--- src/rtl/mips_cpu_pkg.sv ---
`default_nettype none
// ============================================================================
// Module      : mips_cpu_pkg
// Description : Shared types and constants for the multicycle MIPS CPU memory
//               path: bus width defaults, full-word byte enable, the bridge
//               state encoding and a word-alignment helper.
// Revision    : 1.0 - initial release
// ============================================================================
package mips_cpu_pkg;

    localparam int unsigned CPU_ADDR_W  = 32;
    localparam int unsigned CPU_DATA_W  = 32;
    localparam logic [3:0]  BYTEEN_WORD = 4'hF;

    typedef enum logic [2:0] {
        ST_IDLE  = 3'd0,
        ST_READ  = 3'd1,
        ST_WRITE = 3'd2,
        ST_DONE  = 3'd3,
        ST_ERROR = 3'd4
    } bridge_state_t;

    // Single-word accesses are only legal on 4-byte boundaries.
    function automatic logic is_word_aligned(input logic [1:0] addr_lsb);
        return (addr_lsb == 2'b00);
    endfunction

endpackage : mips_cpu_pkg
`default_nettype wire

--- src/rtl/mips_cpu_bus_timer.sv ---
`default_nettype none
// ============================================================================
// Module      : mips_cpu_bus_timer
// Description : Saturating wait-cycle counter for one bus transaction.
//               o_expired is combinational: it is high in the cycle whose
//               count increment makes the total reach TIMEOUT, so the owner
//               can abort on that same edge. TIMEOUT = 0 disables expiry.
// Ports       : clk       - clock, rising edge
//               rst       - synchronous active-high reset
//               i_clr     - clear count to zero (transaction start)
//               i_en      - count this cycle (waitrequest seen high)
//               o_expired - this counted cycle reaches the TIMEOUT limit
// Revision    : 1.0 - initial release
// ============================================================================
module mips_cpu_bus_timer #(
    parameter int unsigned TIMEOUT = 255
) (
    input  logic clk,
    input  logic rst,
    input  logic i_clr,
    input  logic i_en,
    output logic o_expired
);

    localparam int unsigned      CNT_W     = (TIMEOUT < 2) ? 1 : $clog2(TIMEOUT + 1);
    localparam logic [CNT_W-1:0] C_MAX     = '1;
    localparam logic [CNT_W-1:0] C_LIMIT   = CNT_W'((TIMEOUT == 0) ? 0 : TIMEOUT - 1);
    localparam bit               C_ENABLED = (TIMEOUT != 0);

    logic [CNT_W-1:0] r_count;

    always_ff @(posedge clk) begin
        if (rst) begin
            r_count <= '0;
        end else if (i_clr) begin
            r_count <= '0;
        end else if (i_en && (r_count != C_MAX)) begin
            // Hold at all-ones rather than wrapping back to zero.
            r_count <= r_count + 1'b1;
        end
    end

    // r_count holds the wait cycles already seen; this cycle would be one more.
    assign o_expired = C_ENABLED && i_en && (r_count >= C_LIMIT);

endmodule : mips_cpu_bus_timer
`default_nettype wire

--- src/rtl/mips_cpu_mem_bridge.sv ---
`default_nettype none
// ============================================================================
// Module      : mips_cpu_mem_bridge
// Description : Converts the multicycle controller's single-word memread /
//               memwrite requests into Avalon-MM master transactions, returns
//               read data, stalls the sequencer until the bus completes, and
//               traps misaligned, conflicting and timed-out accesses.
// Ports       : clk, reset              - clock / sync active-high reset
//               mem_read, mem_write     - controller requests (held)
//               mem_addr, mem_wdata     - byte address / store data
//               mem_byteenable          - byte lanes
//               mem_rdata, rdata_valid  - registered read data / update pulse
//               stall                   - hold sequencer state
//               bus_error               - sticky fault flag
//               avm_*                   - Avalon-MM master interface
// Revision    : 1.0 - initial release
// ============================================================================
module mips_cpu_mem_bridge
    import mips_cpu_pkg::*;
#(
    parameter int unsigned ADDR_W  = CPU_ADDR_W,
    parameter int unsigned DATA_W  = CPU_DATA_W,
    parameter int unsigned TIMEOUT = 255
) (
    input  logic              clk,
    input  logic              reset,
    input  logic              mem_read,
    input  logic              mem_write,
    input  logic [ADDR_W-1:0] mem_addr,
    input  logic [DATA_W-1:0] mem_wdata,
    input  logic [3:0]        mem_byteenable,
    output logic [DATA_W-1:0] mem_rdata,
    output logic              rdata_valid,
    output logic              stall,
    output logic              bus_error,
    output logic [ADDR_W-1:0] avm_address,
    output logic              avm_read,
    output logic              avm_write,
    output logic [DATA_W-1:0] avm_writedata,
    output logic [3:0]        avm_byteenable,
    input  logic              avm_waitrequest,
    input  logic [DATA_W-1:0] avm_readdata
);

    bridge_state_t     r_state;
    bridge_state_t     w_state_next;

    logic [ADDR_W-1:0] r_avm_address,    w_avm_address_n;
    logic              r_avm_read,       w_avm_read_n;
    logic              r_avm_write,      w_avm_write_n;
    logic [DATA_W-1:0] r_avm_writedata,  w_avm_writedata_n;
    logic [3:0]        r_avm_byteenable, w_avm_byteenable_n;
    logic [DATA_W-1:0] r_mem_rdata,      w_mem_rdata_n;
    logic              r_rdata_valid,    w_rdata_valid_n;
    logic              r_bus_error,      w_bus_error_n;

    logic              w_stall;
    logic              w_tmr_clr;
    logic              w_tmr_en;
    logic              w_tmr_expired;

    mips_cpu_bus_timer #(
        .TIMEOUT (TIMEOUT)
    ) u_bus_timer (
        .clk       (clk),
        .rst       (reset),
        .i_clr     (w_tmr_clr),
        .i_en      (w_tmr_en),
        .o_expired (w_tmr_expired)
    );

    // ------------------------------------------------------------------------
    // State and registered outputs
    // ------------------------------------------------------------------------
    always_ff @(posedge clk) begin
        if (reset) begin
            r_state          <= ST_IDLE;
            r_avm_address    <= '0;
            r_avm_read       <= 1'b0;
            r_avm_write      <= 1'b0;
            r_avm_writedata  <= '0;
            r_avm_byteenable <= 4'h0;
            r_mem_rdata      <= '0;
            r_rdata_valid    <= 1'b0;
            r_bus_error      <= 1'b0;
        end else begin
            r_state          <= w_state_next;
            r_avm_address    <= w_avm_address_n;
            r_avm_read       <= w_avm_read_n;
            r_avm_write      <= w_avm_write_n;
            r_avm_writedata  <= w_avm_writedata_n;
            r_avm_byteenable <= w_avm_byteenable_n;
            r_mem_rdata      <= w_mem_rdata_n;
            r_rdata_valid    <= w_rdata_valid_n;
            r_bus_error      <= w_bus_error_n;
        end
    end

    // ------------------------------------------------------------------------
    // Next-state, next-output and stall logic
    // ------------------------------------------------------------------------
    always_comb begin
        w_state_next       = r_state;
        w_avm_address_n    = r_avm_address;
        w_avm_read_n       = r_avm_read;
        w_avm_write_n      = r_avm_write;
        w_avm_writedata_n  = r_avm_writedata;
        w_avm_byteenable_n = r_avm_byteenable;
        w_mem_rdata_n      = r_mem_rdata;
        w_rdata_valid_n    = 1'b0;
        w_bus_error_n      = r_bus_error;
        w_stall            = 1'b0;
        w_tmr_clr          = 1'b0;
        w_tmr_en           = 1'b0;

        case (r_state)
            ST_IDLE: begin
                w_stall = mem_read | mem_write;
                if (mem_read && mem_write) begin
                    w_state_next  = ST_ERROR;
                    w_bus_error_n = 1'b1;
                end else if (mem_read || mem_write) begin
                    if (!is_word_aligned(mem_addr[1:0])) begin
                        // Trap before anything reaches the bus.
                        w_state_next  = ST_ERROR;
                        w_bus_error_n = 1'b1;
                    end else begin
                        w_avm_address_n    = {mem_addr[ADDR_W-1:2], 2'b00};
                        w_avm_byteenable_n = mem_byteenable;
                        w_tmr_clr          = 1'b1;
                        if (mem_read) begin
                            w_avm_read_n = 1'b1;
                            w_state_next = ST_READ;
                        end else begin
                            w_avm_write_n     = 1'b1;
                            w_avm_writedata_n = mem_wdata;
                            w_state_next      = ST_WRITE;
                        end
                    end
                end
            end

            ST_READ, ST_WRITE: begin
                w_stall  = 1'b1;
                w_tmr_en = avm_waitrequest;
                if (!avm_waitrequest) begin
                    // Slave accepts on this edge; completion wins over timeout.
                    w_avm_read_n  = 1'b0;
                    w_avm_write_n = 1'b0;
                    w_state_next  = ST_DONE;
                    if (r_state == ST_READ) begin
                        w_mem_rdata_n   = avm_readdata;
                        w_rdata_valid_n = 1'b1;
                    end
                end else if (w_tmr_expired) begin
                    w_avm_read_n  = 1'b0;
                    w_avm_write_n = 1'b0;
                    w_state_next  = ST_ERROR;
                    w_bus_error_n = 1'b1;
                end
            end

            ST_DONE: begin
                // One stall-free cycle lets the sequencer advance; any request
                // still presented here is the old one and is not re-issued.
                w_stall      = 1'b0;
                w_state_next = ST_IDLE;
            end

            ST_ERROR: begin
                // Terminal until reset: CPU stays frozen, bus stays quiet.
                w_stall = 1'b1;
            end

            default: begin
                w_state_next = ST_IDLE;
            end
        endcase
    end

    assign mem_rdata      = r_mem_rdata;
    assign rdata_valid    = r_rdata_valid;
    assign stall          = w_stall;
    assign bus_error      = r_bus_error;
    assign avm_address    = r_avm_address;
    assign avm_read       = r_avm_read;
    assign avm_write      = r_avm_write;
    assign avm_writedata  = r_avm_writedata;
    assign avm_byteenable = r_avm_byteenable;

endmodule : mips_cpu_mem_bridge
`default_nettype wire

--- config.mk ---
export PLATFORM = asap7
export DESIGN_NAME = mips_cpu_mem_bridge
export DESIGN_NICKNAME = d
export VERILOG_FILES = /design/src/rtl/mips_cpu_pkg.sv /design/src/rtl/mips_cpu_bus_timer.sv /design/src/rtl/mips_cpu_mem_bridge.sv
export SDC_FILE = /design/constraint.sdc
export NUM_CORES = 1
export LEC_CHECK = 0
export ABC_AREA = 1
export BUFFER_PORTS_ARGS = -buffer_cell BUFx2_ASAP7_75t_R
export CORE_MARGIN = 1
export CORE_UTILIZATION = 52
export CORNER = BC
export DETAILED_ROUTE_END_ITERATION = 7
export PLACE_DENSITY = 0.85
export SKIP_CTS_REPAIR_TIMING = 1
export SYNTH_ARGS = -nofsm -noshare
export SYNTH_HDL_FRONTEND = slang
export SYNTH_SLANG_ARGS = --single-unit
--- constraint.sdc ---
# times in ps, capacitances in fF
create_clock -name clk -period 235 [get_ports clk]
set_clock_uncertainty 10 [all_clocks]
set_input_delay 35.25 -clock clk [delete_from_list [all_inputs] [get_ports clk]]
set_output_delay 35.25 -clock clk [all_outputs]
set_load 1 [all_outputs]
After elaboration in Yosys (flattened, before gate mapping)
Cells that the tools add are included.
- output and inout bits: 105
- bits of input ports: 105
- logic and storage cells: 82
- flip-flop bits (word level): 113
- reductions and logical operators: 18
- order comparisons: 1
- equal/unequal tests: 14
- bitwise operators: 6
- mux-type cells: 32
- add/sub/neg operators: 1
- operator list (operator ; count):
    1-bit 2-to-1 mux ; 21
    3-bit 2-to-1 mux ; 5
    2-bit inequality test (second input constant) ; 6
    6-bit AND reduction ; 2
    5-bit AND reduction ; 2
    3-bit case mux with 3 select lines ; 1
    8-bit by 1-bit adder with 8-bit output (second input constant) ; 1
    8-bit >= comparator (second input constant) ; 1
    8-bit inequality test (second input constant) ; 1
    1-bit case mux with 2 select lines ; 4
    3-bit inequality test (second input constant) ; 2
    3-bit AND reduction ; 2
    3-bit OR reduction ; 2
    1-bit NOT ; 5
    4-bit AND reduction ; 1
    2-bit OR reduction ; 2
    3-bit by 1-bit == test with 1-bit output (second input constant) ; 1
    3-bit by 2-bit == test with 1-bit output (second input constant) ; 1
    3-bit == test (second input constant) ; 1
    1-bit logical AND ; 3
    3-bit zero test ; 1
    3-bit by 2-bit inequality test with 1-bit output (second input constant) ; 1
    2-bit zero test ; 1
    2-bit 2-to-1 mux ; 1
    other kinds (4) ; 4

Depth between registers and ports, before layout
Gate-level depths: netlist (run 1).
- depth in word-level cells: 7
- mapped depth: 8
- mapped depth without buffers: 8

Hierarchy
Synthesis (run 1) repeated with hierarchy kept, for this count alone.
- cells, all modules: 646
- area, all modules: 85.322 um^2
- modules (own cells, without submodules) (module ; area an instance (um^2) ; cells each ; sequential area each (um^2) ; instances):
    mips_cpu_mem_bridge ; 77.843 ; 586 ; 30.618 ; 1
    mips_cpu_bus_timer ; 7.480 ; 60 ; 2.333 ; 1

Worst setup path before layout (run 1)
No wires, ideal clock.
- kind: register to register
- from: register r_state[1]
- to: register r_avm_writedata[20] (netlist: avm_writedata[20])
- arrival: 163.8 ps
- buffers on the path: 2
- setup slack: 45.8 ps
- clock period less this slack: 189.2 ps
- setup time: 15.4 ps
- required time: 209.6 ps
- stages on the path, launching flop included: 9
- cell sequence: DFFHQNx1 -> NAND2x2 -> NOR2x2 -> NAND3x2 -> OR2x2 -> BUFx12f -> BUFx12f -> OAI21x1 -> NOR2x2
- longest elaborated chain between the ends: 2
- ends and longest elaborated chain (element ; RTL line ; source):
    start: declaration ; mips_cpu_mem_bridge.sv:45 ; bridge_state_t r_state;
    start signal: assignment ; mips_cpu_mem_bridge.sv:87 ; r_state <= w_state_next;
    3-bit zero test ; mips_cpu_mem_bridge.sv:116 ; case (r_state)
    5-bit AND reduction (no line) ; -- ;
    end signal: assignment ; mips_cpu_mem_bridge.sv:91 ; r_avm_writedata <= w_avm_writedata_n;
    end: declaration ; mips_cpu_mem_bridge.sv:51 ; logic [DATA_W-1:0] r_avm_writedata, w_avm_writedata_n;
Every way passes these cells.
A chain may end at the register's enable or synchronous reset.

Worst setup path in the final report (run 1)
- from: register r_state[2]
- to: output stall
- longest elaborated chain between the ends: 3
- elaborated cells on any way between the ends: 6
- those cells by class: 3 x eq/ne; 1 x mux; 2 x reduce/logical
- ends and longest elaborated chain (element ; RTL line ; source):
    3-bit by 1-bit == test with 1-bit output (tied with other cells) ; mips_cpu_mem_bridge.sv:116 ;
    3-bit OR reduction (no line) ; -- ;
    1-bit case mux with 2 select lines * ; mips_cpu_mem_bridge.sv:116 ;
    end: declaration ; mips_cpu_mem_bridge.sv:34 ; output logic stall,
Every way passes the cells marked *; elsewhere a longest branch is shown, timed or not.

==> results of run 1 <==
area by class of cell:
| cell class | instances | area (µm²) | share of cell area |
|---|---|---|---|
| tap | 90 | 2.62 | 0.0228 |
| inverter | 156 | 6.90 | 0.0599 |
| clock buffer | 29 | 5.90 | 0.0513 |
| timing repair buffer | 407 | 30.4 | 0.264 |
| tie | 2 | 0.0875 | 0.000760 |
| clock inverter | 3 | 0.248 | 0.00215 |
| multi-input combinational | 313 | 36.0 | 0.313 |
| sequential | 113 | 33.0 | 0.286 |
where the power goes:
part	internal [mW]	switching [mW]
clock	0.704	0.320
sequential	0.789	0.0213
combinational	0.202	0.205
stage by stage:
step / instances / util / hold WS [ps]
detailed placement: 895 / 0.635 / 26.7
CTS: 927 / 0.676 / -26.5
global placement: 895 / 0.635 / 26.9
global route: 1113 / 0.766 / -18.4
finish: 1113 / 0.766 / -15.5
floorplan: 618 / - / 25.3
worst max-delay path, delay by kind of cell (launching register included):
kind | cells | cell delay (ps)
AOI/OAI and AO/OA | 1 | 16
buffers and inverters | 1 | 16
and+or+nand+nor | 2 | 37
DFF | 1 | 48
cells in the final DEF (no fill, tap or decap), types with 9 or more instances in the layout:
cell / n
NOR2x1_ASAP7_75t_R: 15
OAI21x1_ASAP7_75t_R: 73
AND2x4_ASAP7_75t_R: 21
NOR2x2_ASAP7_75t_R: 32
AND2x2_ASAP7_75t_R: 13
NAND2x1_ASAP7_75t_R: 51
BUFx2_ASAP7_75t_R: 395
BUFx10_ASAP7_75t_R: 16
DFFHQNx1_ASAP7_75t_R: 113
AOI21x1_ASAP7_75t_R: 49
INVx1_ASAP7_75t_R: 152
BUFx6f_ASAP7_75t_R: 9
OA211x2_ASAP7_75t_R: 32
cells by family (layout without fill, tap and decap cells):
kind of cell	Yosys count	after routing	synth area share
AOI/OAI and AO/OA	161	161	0.234
xor gates and xnor gates	4	4	0.00798
buffers and inverters	190	595	0.142
DFF	113	113	0.410
other	1	2	0.000544
and+or+nand+nor	148	148	0.206
layer usage:
metal	part of all wire	GRT usage	wire length [µm]	vias up
M7	0	0	0	-
M3	0.52	0.170	1050	418
M1	-	-	-	2659
M5	0.061	0.0472	122	0
M2	0.33	0.199	658	3425
M6	0	0	0	0
M4	0.088	0.0390	177	135
cells in the mapped netlist, types with 2 or more instances:
master,n,share of area
OA211x2_ASAP7_75t_R,32,0.046
DFFHQNx1_ASAP7_75t_R,113,0.41
NOR2x2_ASAP7_75t_R,32,0.058
OAI21x1_ASAP7_75t_R,73,0.11
AOI21x1_ASAP7_75t_R,49,0.071
OA21x2_ASAP7_75t_R,4,0.0051
BUFx3_ASAP7_75t_R,7,0.0076
NOR3x1_ASAP7_75t_R,2,0.0040
AND3x1_ASAP7_75t_R,4,0.0044
BUFx4f_ASAP7_75t_R,3,0.0044
AND2x2_ASAP7_75t_R,13,0.014
NOR2x1_ASAP7_75t_R,15,0.016
INVx2_ASAP7_75t_R,4,0.0029
OR3x1_ASAP7_75t_R,2,0.0022
NAND2x2_ASAP7_75t_R,2,0.0036
BUFx5_ASAP7_75t_R,2,0.0029
AND2x4_ASAP7_75t_R,21,0.038
OR2x2_ASAP7_75t_R,4,0.0044
NAND2x1_ASAP7_75t_R,51,0.055
BUFx2_ASAP7_75t_R,12,0.011
BUFx12f_ASAP7_75t_R,9,0.029
XOR2x2_ASAP7_75t_R,4,0.0080
INVx1_ASAP7_75t_R,152,0.083
sequential cells by signal, indices dropped and copies added, names as in the netlist:
name and cells:
avm_byteenable 4, u_bus_timer.r_count 8, rdata_valid 1, r_state 3, avm_write 1, mem_rdata 32
avm_writedata 32, avm_read 1, avm_address 30, bus_error 1
worst paths after layout:
kind / slack [ps] / end / depth (start not counted)
setup / recovery: 10 / stall / 4
hold / removal: -16 / mem_rdata[14] / 2
setup reg to reg: 24 / avm_writedata[20] / 7
hold reg to reg: 27 / bus_error / 1
==> qor.csv, run 1 <==
stage,metric,value,unit
timing,RSZ-0062 raised after global routing,no,
cells_and_area,area delta synth->final,43.2,%
floorplanning,area enclosed by the die boundary,208,µm²
hold_path,Hold Crit Class,primary input to register,
detailed_routing,number of DRC violations after detailed-routing iteration 0,114,
pwr,Pwr Total,2.24,mW
worst_setup_path,Reg2Reg Launch Point,r_state[1],
yosys,number of warnings issued by yosys,1,
timing,endpoints failing setup,0,
yosys,mean post-synth cell area,0.130,µm²
floorplanning,area of the core region,150,µm²
clock_network,source-to-sink clock delay at the later pin of the worst-skew pair,61,ps
timing,worst-case headroom to the max-slew limit,0.786,
worst_setup_path,cells along the critical path,"NAND2x2, NOR2x2, AOI22x1, BUFx2",
floorplanning,chip width,14.4,µm
pwr,maximum ir drop on the vdd rail,6.23,mV
pwr,Pwr Density,19500,mW/mm²
detailed_routing,average wire per cell in the routed design,1.81,µm
worst_setup_path,endpoint required time on the critical path,190,ps
flow_run,Maximum Capacitance Violations,0,
global_routing,vias in the first global route,5367,
yosys,part of the Yosys area used for sequential elements,0.410,
detailed_routing,Initial DRT Pass Iterations,4,
place,area after detailed placement,95.4,µm²
floorplanning,effective utilization at floorplan,0.535,
floorplanning,boundary pin count,210,
timing,sum of negative setup slack,0,ps
timing,final hold slack,-15.5,ps
detailed_routing,Antenna Nets Post-Route,0,
outcome,failing checks,hold timing,
timing,hold violation count in the final report,29,
clock_network,H-tree depth,4,
yosys,"Async S/R FF share, synth",0,
worst_setup_path,data arrival time at the worst-slack endpoint,180,ps
yosys,post-synth cell types,30,
clock_network,clk buf depth,2,
detailed_routing,Remaining DRCs,0,
global_routing,largest net degree at the start of global routing,44,
hold_path,hold path start,avm_readdata[14],
worst_setup_path,Critical-path top delay cell,DFFHQNx1_ASAP7_75t_R,
cells_and_area,share of cells above drive strength 1,0.544,
detailed_routing,total via count after detailed routing,6637,
detailed_routing,DR vias/cell,5.96,
worst_setup_path,top fanout value on the critical path,7,
place,pre-CTS setup slack,26.9,ps
yosys,Post-Synthesis Cell Area,80.4,µm²
yosys,instance count of the mapped netlist,617,
place,Final HPWL DP,1200,µm
cells_and_area,Finished Cell Area,115,µm²
timing,portion of the clock cycle consumed by the worst path in the final layout,0.958,
timing,FMAX,4.44,GHz
worst_setup_path,CP Capture Type,output pin,
clock_network,CTS buffer count,17,
worst_setup_path,Worst Setup Start Kind,register,
clock_network,clock tree from TritonCTS,built,
timing,PnR worst setup slack,9.86,ps
clock_network,clock transition time at the flip-flop clock pins of the worst setup and hold paths,11,ps
floorplanning,number of rows in the core area,45,
clock_network,number of sinks handled by clock tree synthesis,113,
worst_setup_path,peak per-stage delay on the critical path,48,ps
timing,transition time at the pin with the least slew margin,68.6,ps
yosys,flip-flop cell with the highest count after synthesis,DFFHQNx1_ASAP7_75t_R,
timing,post-route minimum period,225,ps
floorplanning,Vert. Die Dim,14.4,µm
outcome,outcome,"finished, violations left",
pwr,static leakage,72.9,nW
yosys,register bit total from synthesis,113,
global_routing,aggregate global routing overflow,0,
global_routing,first-pass GRT wire length,2480,µm
worst_setup_path,type of the worst setup path,register to output pin,
cells_and_area,n_diodes,0,
place,GP Congestion,0.556,
timing,final slew viol count,0,
cells_and_area,net total in the final layout,1115,
place,number of input and output port buffers inserted,207,
clock_network,clk root buf,BUFx4_ASAP7_75t_R,
cells_and_area,filler cell count in the final layout,587,
worst_setup_path,critical path startpoint,r_state[2],
global_routing,GRT Util Overall,0.0921,
detailed_routing,total routed wirelength,2010,µm
Power figures use the tool's default switching activity.
==> run 2, diff against run 1 <==
--- a/config.mk
+++ b/config.mk
@@ -8,10 +8,12 @@
 export ABC_AREA = 1
 export BUFFER_PORTS_ARGS = -buffer_cell BUFx2_ASAP7_75t_R
 export CORE_MARGIN = 1
-export CORE_UTILIZATION = 52
+export CORE_UTILIZATION = 47
 export CORNER = BC
 export DETAILED_ROUTE_END_ITERATION = 7
-export PLACE_DENSITY = 0.85
+export GPL_TIMING_DRIVEN = 0
+export HOLD_SLACK_MARGIN = 12.0
+export PLACE_DENSITY = 0.81
 export SKIP_CTS_REPAIR_TIMING = 1
 export SYNTH_ARGS = -nofsm -noshare
 export SYNTH_HDL_FRONTEND = slang
==> constraint.sdc (replaced) <==
# times in ps, capacitances in fF
create_clock -name clk -period 185 [get_ports clk]
set_clock_uncertainty 10 [all_clocks]
set_input_delay 27.75 -clock clk [delete_from_list [all_inputs] [get_ports clk]]
set_output_delay 27.75 -clock clk [all_outputs]
set_load 1 [all_outputs]
==> run 2 against run 1 <==
Net effect: the run ends with hold timing, setup timing unresolved; final cell count rose by 7.0%; count of clock-buffer cells in the layout is 4 lower; largest power group unchanged; sequential power increased by 27%; global-route usage is 0.42 points lower; hold slack got worse by 6.6 ps; die area grew 9.1%; cell area grew 8.9%; non-clock buffer count rose by 73; via count grew 4.7%; setup slack worse by 33 ps; critical path depth increased by 5.
==> qor.csv, run 2 (synthesized netlist as in run 1, its figures left out) <==
stage,metric,value,unit,change
timing,PnR worst setup slack,-23.1,ps,was 9.86 ps
timing,endpoints failing setup,75,,was 0
place,# placed instances,920,,was 895
place,GP Congestion,0.568,,was 0.556
timing,transition time at the pin with the least slew margin,55.2,ps,was 68.6 ps
detailed_routing,total via count after detailed routing,6950,,"was 6,637"
clock_network,clk buf depth,2,,unchanged
cells_and_area,"commonest non-fill, non-tap cell in the layout",BUFx2_ASAP7_75t_R,,unchanged
place,pre-CTS setup slack,-16.0,ps,was 26.9 ps
worst_setup_path,top fanout value on the critical path,6,,was 7
worst_setup_path,CP Capture Type,register,,was output pin
worst_setup_path,data arrival time at the worst-slack endpoint,249,ps,was 180 ps
floorplanning,chip width,15.1,µm,was 14.4 µm
global_routing,aggregate global routing overflow,0,,unchanged
pwr,Pwr Density,22700,mW/mm²,"was 19,500 mW/mm²"
timing,final slew viol count,0,,unchanged
timing,post-route minimum period,208,ps,
cells_and_area,Finished Cell Area,125,µm²,was 115 µm²
timing,sum of negative setup slack,-1162,ps,was 0 ps
outcome,failing checks,"hold timing, setup timing",,was hold timing
detailed_routing,average wire per cell in the routed design,1.77,µm,was 1.81 µm
timing,hold violation count in the final report,49,,was 29
floorplanning,area enclosed by the die boundary,227,µm²,was 208 µm²
global_routing,first-pass GRT wire length,2550,µm,was 2480 µm
clock_network,H-tree depth,4,,unchanged
cells_and_area,net total in the final layout,1188,,"was 1,115"
worst_setup_path,Reg2Reg Depth,9,,was 7
clock_network,clock transition time at the flip-flop clock pins of the worst setup and hold paths,11,ps,about the same
cells_and_area,n_diodes,0,,unchanged
clock_network,CTS buffer count,17,,unchanged
place,Final HPWL DP,1260,µm,was 1200 µm
detailed_routing,Remaining DRCs,0,,unchanged
global_routing,GRT Util Overall,0.0880,,was 0.0921
detailed_routing,total routed wirelength,2110,µm,was 2010 µm
clock_network,number of sinks handled by clock tree synthesis,113,,unchanged
cells_and_area,"leading cell types in the layout, fill and taps excluded","BUFx2_ASAP7_75t_R, INVx1_ASAP7_75t_R, DFFHQNx1_ASAP7_75t_R, OAI21x1_ASAP7_75t_R, AOI21x1_ASAP7_75t_R",,"was BUFx2_ASAP7_75t_R, INVx1_ASAP7_75t_R, DFFHQNx1_ASAP7_75t_R, OAI21x1_ASAP7_75t_R, NAND2x1_ASAP7_75t_R"
clock_network,source-to-sink clock delay at the later pin of the worst-skew pair,61,ps,about the same
detailed_routing,Antenna Nets Post-Route,0,,unchanged
floorplanning,number of rows in the core area,48,,was 45
cells_and_area,share of cells above drive strength 1,0.583,,was 0.544
worst_setup_path,endpoint required time on the critical path,226,ps,was 190 ps
global_routing,largest net degree at the start of global routing,17,,was 44
clock_network,clk root buf,BUFx4_ASAP7_75t_R,,unchanged
pwr,maximum ir drop on the vdd rail,8.36,mV,was 6.23 mV
place,number of input and output port buffers inserted,206,,was 207
floorplanning,boundary pin count,210,,unchanged
clock_network,clock tree from TritonCTS,built,,unchanged
detailed_routing,DR vias/cell,5.84,,was 5.96
global_routing,vias in the first global route,5450,,"was 5,367"
timing,RSZ-0062 raised after global routing,yes,,was no
worst_setup_path,Worst Setup Start Kind,register,,unchanged
floorplanning,effective utilization at floorplan,0.477,,was 0.535
flow_run,Maximum Capacitance Violations,0,,unchanged
floorplanning,area of the core region,169,µm²,was 150 µm²
cells_and_area,filler cell count in the final layout,682,,was 587
pwr,static leakage,87.8,nW,was 72.9 nW
hold_path,Hold Crit Class,primary input to register,,unchanged
timing,final hold slack,-22.2,ps,was -15.5 ps
hold_path,worst hold path stage count,2,,unchanged
cells_and_area,Final Instance Count excl. Fillers,1191,,"was 1,113"
detailed_routing,Initial DRT Pass Iterations,4,,unchanged
timing,worst-case headroom to the max-slew limit,0.827,,was 0.786
timing,portion of the clock cycle consumed by the worst path in the final layout,1.12,,
floorplanning,Vert. Die Dim,15.1,µm,was 14.4 µm
worst_setup_path,type of the worst setup path,register to register,,was register to output pin
place,area after detailed placement,98.3,µm²,was 95.4 µm²
outcome,outcome,"finished, violations left",,unchanged
timing,FMAX,4.81,GHz,
cells_and_area,area delta synth->final,56.0,%,was 43.2%
detailed_routing,number of DRC violations after detailed-routing iteration 0,100,,was 114
run 2: cell count changes in the layout (fill, tap and decap cells not counted), sizes merged:
cell  previous run  this run
BUF            436       505
INV            159       162
run 2: per-layer routing:
layer / GRT usage / vias up / routed length (µm)
M7: 0 / - / 0
M3: 0.162 / 405 / 1070
M6: 0 / 0 / 0
M1: - / 2804 / -
M2: 0.182 / 3581 / 710
M4: 0.0381 / 158 / 173
M5: 0.0529 / 2 / 158
run 2: worst paths after layout:
kind	from	slack [ps]	endpoint
setup reg to reg	r_state[1]	-23	avm_writedata[5]
hold / removal	avm_readdata[18]	-22	mem_rdata[18]
hold reg to reg	bus_error	27	bus_error
setup / recovery	r_state[1]	-23	avm_writedata[5]
run 2: power breakdown:
part / internal, mW / total [mW] / switching (mW)
combinational: 0.337 / 0.623 / 0.286
clock: 0.776 / 1.19 / 0.416
sequential: 1.00 / 1.03 / 0.0277
run 2: worst max-delay path, stage by stage, from the launching register on:
cell	delay (ps)
DFFHQNx2_ASAP7_75t_R	52
NAND2x2_ASAP7_75t_R	16
NOR2x2_ASAP7_75t_R	11
BUFx6f_ASAP7_75t_R	17
NAND3x2_ASAP7_75t_R	10
OR2x6_ASAP7_75t_R	24
BUFx12f_ASAP7_75t_R	17
BUFx12f_ASAP7_75t_R	16
OAI21x1_ASAP7_75t_R	10
NOR2x2_ASAP7_75t_R	8
run 2: final cells by class:
cell class / count / area (µm²) / share of cell area
multi-input combinational: 313 / 36.6 / 0.292
clock inverter: 6 / 0.467 / 0.00372
tie: 2 / 0.0875 / 0.000698
tap: 96 / 2.80 / 0.0223
sequential: 113 / 33.0 / 0.263
inverter: 156 / 6.97 / 0.0556
timing repair buffer: 446 / 35.2 / 0.280
buffer: 34 / 5.34 / 0.0425
clock buffer: 25 / 5.04 / 0.0402
run 2: metrics by stage:
| step | util | power, mW |
|---|---|---|
| CTS | 0.615 | 2.67 |
| global route | 0.744 | 2.91 |
| floorplan | - | 1.37 |
| finish | 0.744 | 2.84 |
| detailed placement | 0.583 | 1.50 |
| global placement | 0.583 | 1.49 |
==> run 3, diff against run 2 <==
--- a/config.mk
+++ b/config.mk
@@ -8,13 +8,15 @@
 export ABC_AREA = 1
 export BUFFER_PORTS_ARGS = -buffer_cell BUFx2_ASAP7_75t_R
 export CORE_MARGIN = 1
-export CORE_UTILIZATION = 47
+export CORE_UTILIZATION = 48
 export CORNER = BC
 export DETAILED_ROUTE_END_ITERATION = 7
 export GPL_TIMING_DRIVEN = 0
 export HOLD_SLACK_MARGIN = 12.0
-export PLACE_DENSITY = 0.81
+export PLACE_DENSITY = 0.82
 export SKIP_CTS_REPAIR_TIMING = 1
 export SYNTH_ARGS = -nofsm -noshare
 export SYNTH_HDL_FRONTEND = slang
+export SYNTH_HIERARCHICAL = 1
+export SYNTH_MINIMUM_KEEP_SIZE = 0
 export SYNTH_SLANG_ARGS = --single-unit
==> run 3 against run 2 <==
Net effect: the run still ends with hold timing, setup timing unresolved; synthesized cell count is 4.7% higher; non-clock buffer count is 25 higher; first-iteration DRC count is 2.0% higher; area after synthesis is 6.1% higher; count of clock-buffer cells in the layout is 3 lower; maximum frequency is 3.9% lower; setup slack worse by 8.5 ps; hold slack better by 20 ps; register-to-register slack worse by 8 ps; clock power is 8% higher; largest cell class is now multi-input gates.
==> qor.csv, run 3 <==
stage,metric,value,unit,change
detailed_routing,Antenna Nets Post-Route,0,,unchanged
detailed_routing,total via count after detailed routing,7616,,"was 6,950"
yosys,"area leader, netlist",DFFHQNx1_ASAP7_75t_R,,unchanged
clock_network,source-to-sink clock delay at the later pin of the worst-skew pair,60,ps,was 61 ps
yosys,mean post-synth cell area,0.132,µm²,was 0.130 µm²
clock_network,clk root buf,BUFx4_ASAP7_75t_R,,unchanged
yosys,instance count of the mapped netlist,646,,was 617
floorplanning,chip width,15.3,µm,was 15.1 µm
pwr,static leakage,87.2,nW,was 87.8 nW
timing,worst-case headroom to the max-slew limit,0.836,,was 0.827
global_routing,GRT Util Overall,0.0946,,was 0.0880
hold_path,Hold Crit Class,primary input to register,,unchanged
cells_and_area,Final Instance Count excl. Fillers,1231,,"was 1,191"
pwr,switching share of total power,0.318,,was 0.256
timing,RSZ-0062 raised after global routing,yes,,unchanged
place,number of input and output port buffers inserted,205,,was 206
yosys,top cells by instance count after synthesis,"INVx1_ASAP7_75t_R, DFFHQNx1_ASAP7_75t_R, AOI21x1_ASAP7_75t_R",,"was INVx1_ASAP7_75t_R, DFFHQNx1_ASAP7_75t_R, OAI21x1_ASAP7_75t_R"
yosys,Synth top area share,0.386,,was 0.410
floorplanning,boundary pin count,210,,unchanged
cells_and_area,"commonest non-fill, non-tap cell in the layout",BUFx2_ASAP7_75t_R,,unchanged
yosys,register bit total from synthesis,113,,unchanged
yosys,cell with the most instances after synthesis,INVx1_ASAP7_75t_R,,unchanged
worst_setup_path,data arrival time at the worst-slack endpoint,261,ps,was 249 ps
worst_setup_path,most repeated library cell on the critical path,NAND2x2_ASAP7_75t_R,,
pwr,Pwr Total,3.70,mW,was 2.84 mW
cells_and_area,area delta synth->final,55.0,%,was 56.0%
cells_and_area,filler cell count in the final layout,720,,was 682
timing,FMAX,4.62,GHz,was 4.81 GHz
yosys,flip-flop cell with the highest count after synthesis,DFFHQNx1_ASAP7_75t_R,,unchanged
timing,PnR worst setup slack,-31.6,ps,was -23.1 ps
worst_setup_path,CP Capture Type,register,,unchanged
flow_run,Maximum Capacitance Violations,0,,unchanged
yosys,Post-Synthesis Cell Area,85.3,µm²,was 80.4 µm²
detailed_routing,Remaining DRCs,0,,unchanged
floorplanning,effective utilization at floorplan,0.485,,was 0.477
yosys,part of the Yosys area used for sequential elements,0.386,,was 0.410
yosys,"Async S/R FF share, synth",0,,unchanged
global_routing,vias in the first global route,6099,,"was 5,450"
worst_setup_path,endpoint required time on the critical path,229,ps,was 226 ps
cells_and_area,core occupancy in the finished layout,0.753,,was 0.744
detailed_routing,routed length on M4,256,µm,was 173 µm
outcome,outcome,"finished, violations left",,unchanged
pwr,fraction of power consumed by the clock network,0.347,,was 0.419
detailed_routing,total M3 wirelength after detailed routing,1200,µm,was 1070 µm
detailed_routing,DR vias/cell,6.19,,was 5.84
pwr,maximum ir drop on the vdd rail,9.69,mV,was 8.36 mV
detailed_routing,top layer reached by signal wires,M5,,
detailed_routing,total routed wirelength,2320,µm,was 2110 µm
pwr,sequential power share,0.307,,was 0.362
detailed_routing,DRT M2 WL,754,µm,was 710 µm
worst_setup_path,top fanout value on the critical path,5,,was 6
detailed_routing,number of DRC violations after detailed-routing iteration 0,102,,was 100
floorplanning,area enclosed by the die boundary,235,µm²,was 227 µm²
place,# placed instances,950,,was 920
cells_and_area,"leading cell types in the layout, fill and taps excluded","BUFx2_ASAP7_75t_R, INVx1_ASAP7_75t_R, DFFHQNx1_ASAP7_75t_R, AOI21x1_ASAP7_75t_R, NAND3x1_ASAP7_75t_R",,"was BUFx2_ASAP7_75t_R, INVx1_ASAP7_75t_R, DFFHQNx1_ASAP7_75t_R, OAI21x1_ASAP7_75t_R, AOI21x1_ASAP7_75t_R"
yosys,number of warnings issued by yosys,33,,was 1
clock_network,clock tree from TritonCTS,built,,unchanged
pwr,cell-internal power,2.52,mW,was 2.11 mW
worst_setup_path,cells along the critical path,"BUFx6f, INVx5, AOI21x1, NAND2x2, NOR2x2, AND4x1, INVx2, NAND2x2, NOR3x1, OAI21x1, NAND2x1, NOR2x1",,"was NAND2x2, NOR2x2, BUFx6f, NAND3x2, OR2x6, BUFx12f, BUFx12f, OAI21x1, NOR2x2"
place,Final HPWL DP,1380,µm,was 1260 µm
timing,transition time at the pin with the least slew margin,52.5,ps,was 55.2 ps
pwr,net switching power figure,1.18,mW,was 729 µW
worst_setup_path,peak per-stage delay on the critical path,39,ps,was 52 ps
timing,hold violation count in the final report,27,,was 49
outcome,failing checks,"hold timing, setup timing",,unchanged
place,GP Congestion,0.582,,was 0.568
cells_and_area,Finished Cell Area,132,µm²,was 125 µm²
global_routing,aggregate global routing overflow,0,,unchanged
clock_network,number of sinks handled by clock tree synthesis,113,,unchanged
clock_network,clock transition time at the flip-flop clock pins of the worst setup and hold paths,14,ps,was 11 ps
detailed_routing,Initial DRT Pass Iterations,3,,was 4
global_routing,largest net degree at the start of global routing,17,,unchanged
yosys,most area-consuming cells after synthesis,"DFFHQNx1_ASAP7_75t_R, NAND3x1_ASAP7_75t_R, AOI21x1_ASAP7_75t_R",,"was DFFHQNx1_ASAP7_75t_R, OAI21x1_ASAP7_75t_R, INVx1_ASAP7_75t_R"
timing,final hold slack,-2.56,ps,was -22.2 ps
worst_setup_path,Worst Setup Start Kind,register,,unchanged
timing,endpoints failing setup,81,,was 75
cells_and_area,share of cells above drive strength 1,0.541,,was 0.583
clock_network,clk buf depth,2,,unchanged
clock_network,CTS buffer count,17,,unchanged
worst_setup_path,Critical-path top delay cell,DFFHQNx1_ASAP7_75t_R,,was DFFHQNx2_ASAP7_75t_R
cells_and_area,n_diodes,0,,unchanged
timing,portion of the clock cycle consumed by the worst path in the final layout,1.17,,was 1.12
pwr,Pwr Density,27900,mW/mm²,"was 22,700 mW/mm²"
clock_network,H-tree depth,4,,unchanged
place,area after detailed placement,104,µm²,was 98.3 µm²
timing,final slew viol count,0,,unchanged
global_routing,first-pass GRT wire length,2850,µm,was 2550 µm
timing,post-route minimum period,217,ps,was 208 ps
floorplanning,area of the core region,176,µm²,was 169 µm²
worst_setup_path,type of the worst setup path,register to register,,unchanged
pwr,Comb power frac,0.346,,was 0.219
detailed_routing,average wire per cell in the routed design,1.88,µm,was 1.77 µm
floorplanning,number of rows in the core area,49,,was 48
floorplanning,Vert. Die Dim,15.3,µm,was 15.1 µm
cells_and_area,net total in the final layout,1225,,"was 1,188"
yosys,post-synth cell types,28,,was 30
## run 3: cell types whose count changed after synthesis, sizes merged, moves of 17 or more
cell   previous run  this run
NAND3             2        70
AOI21            49        77
OAI21            73        49
AO21              1        38
BUF              34        51
AND2             34         5
NOR2             47        22
INV             156       126
## run 3: area by class of cell
cell class / count / area (µm²) / share of cell area
Multi-Input combinational cell: 355 / 44.0 / 0.332
Timing Repair Buffer: 454 / 34.7 / 0.262
Sequential cell: 113 / 33.0 / 0.249
Inverter: 126 / 5.79 / 0.0438
Buffer: 51 / 5.69 / 0.0430
Clock buffer: 22 / 4.99 / 0.0377
Tap cell: 98 / 2.86 / 0.0216
Clock inverter: 10 / 1.21 / 0.00915
Tie cell: 2 / 0.0875 / 0.000661
## run 3: final timing paths
check	depth (start not counted)	slack (ps)	startpoint	end
worst min register to register	1	27	avm_read	avm_read
worst max-delay path	12	-32	r_state[2]	r_state[2]
worst min-delay path	5	-3	mem_addr[14]	avm_address[14]
worst max register to register	12	-32	r_state[2]	r_state[2]
## run 3: stage by stage
stage	setup slack [ps]	setup TNS, ps	hold slack, ps
2_1_floorplan	-34.9	-247	24.4
3_3_place_gp	-44.0	-403	26.4
3_5_place_dp	-44.6	-416	26.4
4_1_cts	-40.3	-408	-27.4
5_1_grt	-40.3	-1537	-4.54
6_report	-31.6	-1097	-2.56
## run 3: power by group through the flow
stage / clock, mW / sequential, mW / combinational [mW]
final: 1.28 / 1.14 / 1.28
after floorplan: 0 / 1.16 / 0.720
after detailed placement: 0 / 1.16 / 0.920
after global routing: 1.32 / 1.14 / 1.33
after global placement: 0 / 1.16 / 0.918
after CTS: 1.28 / 1.13 / 0.924
## run 3: layer usage
| layer | vias up | GRT usage |
|---|---|---|
| M7 | - | 0 |
| M6 | 0 | 0 |
| M5 | 0 | 0.0407 |
| M4 | 121 | 0.0558 |
| M3 | 463 | 0.174 |
| M2 | 4013 | 0.198 |
| M1 | 3019 | - |
## run 3: cell families (layout without fill, tap and decap cells)
kind of cell           after synthesis  after routing  synth area share
AO/OA/AOI/OAI                      201            201             0.263
buffers and inverters              177            663             0.117
AND/OR/NAND/NOR                    153            153             0.231
flip-flops                         113            113             0.386
other                                1              2          0.000513
XOR/XNOR                             1              1           0.00188
## run 3: critical path: cells and delay by family (launching register included)
kind | cells | cell delay [ps]
flip-flops | 1 | 39
buffers and inverters | 3 | 34
AND/OR/NAND/NOR | 7 | 93
AO/OA/AOI/OAI | 2 | 30
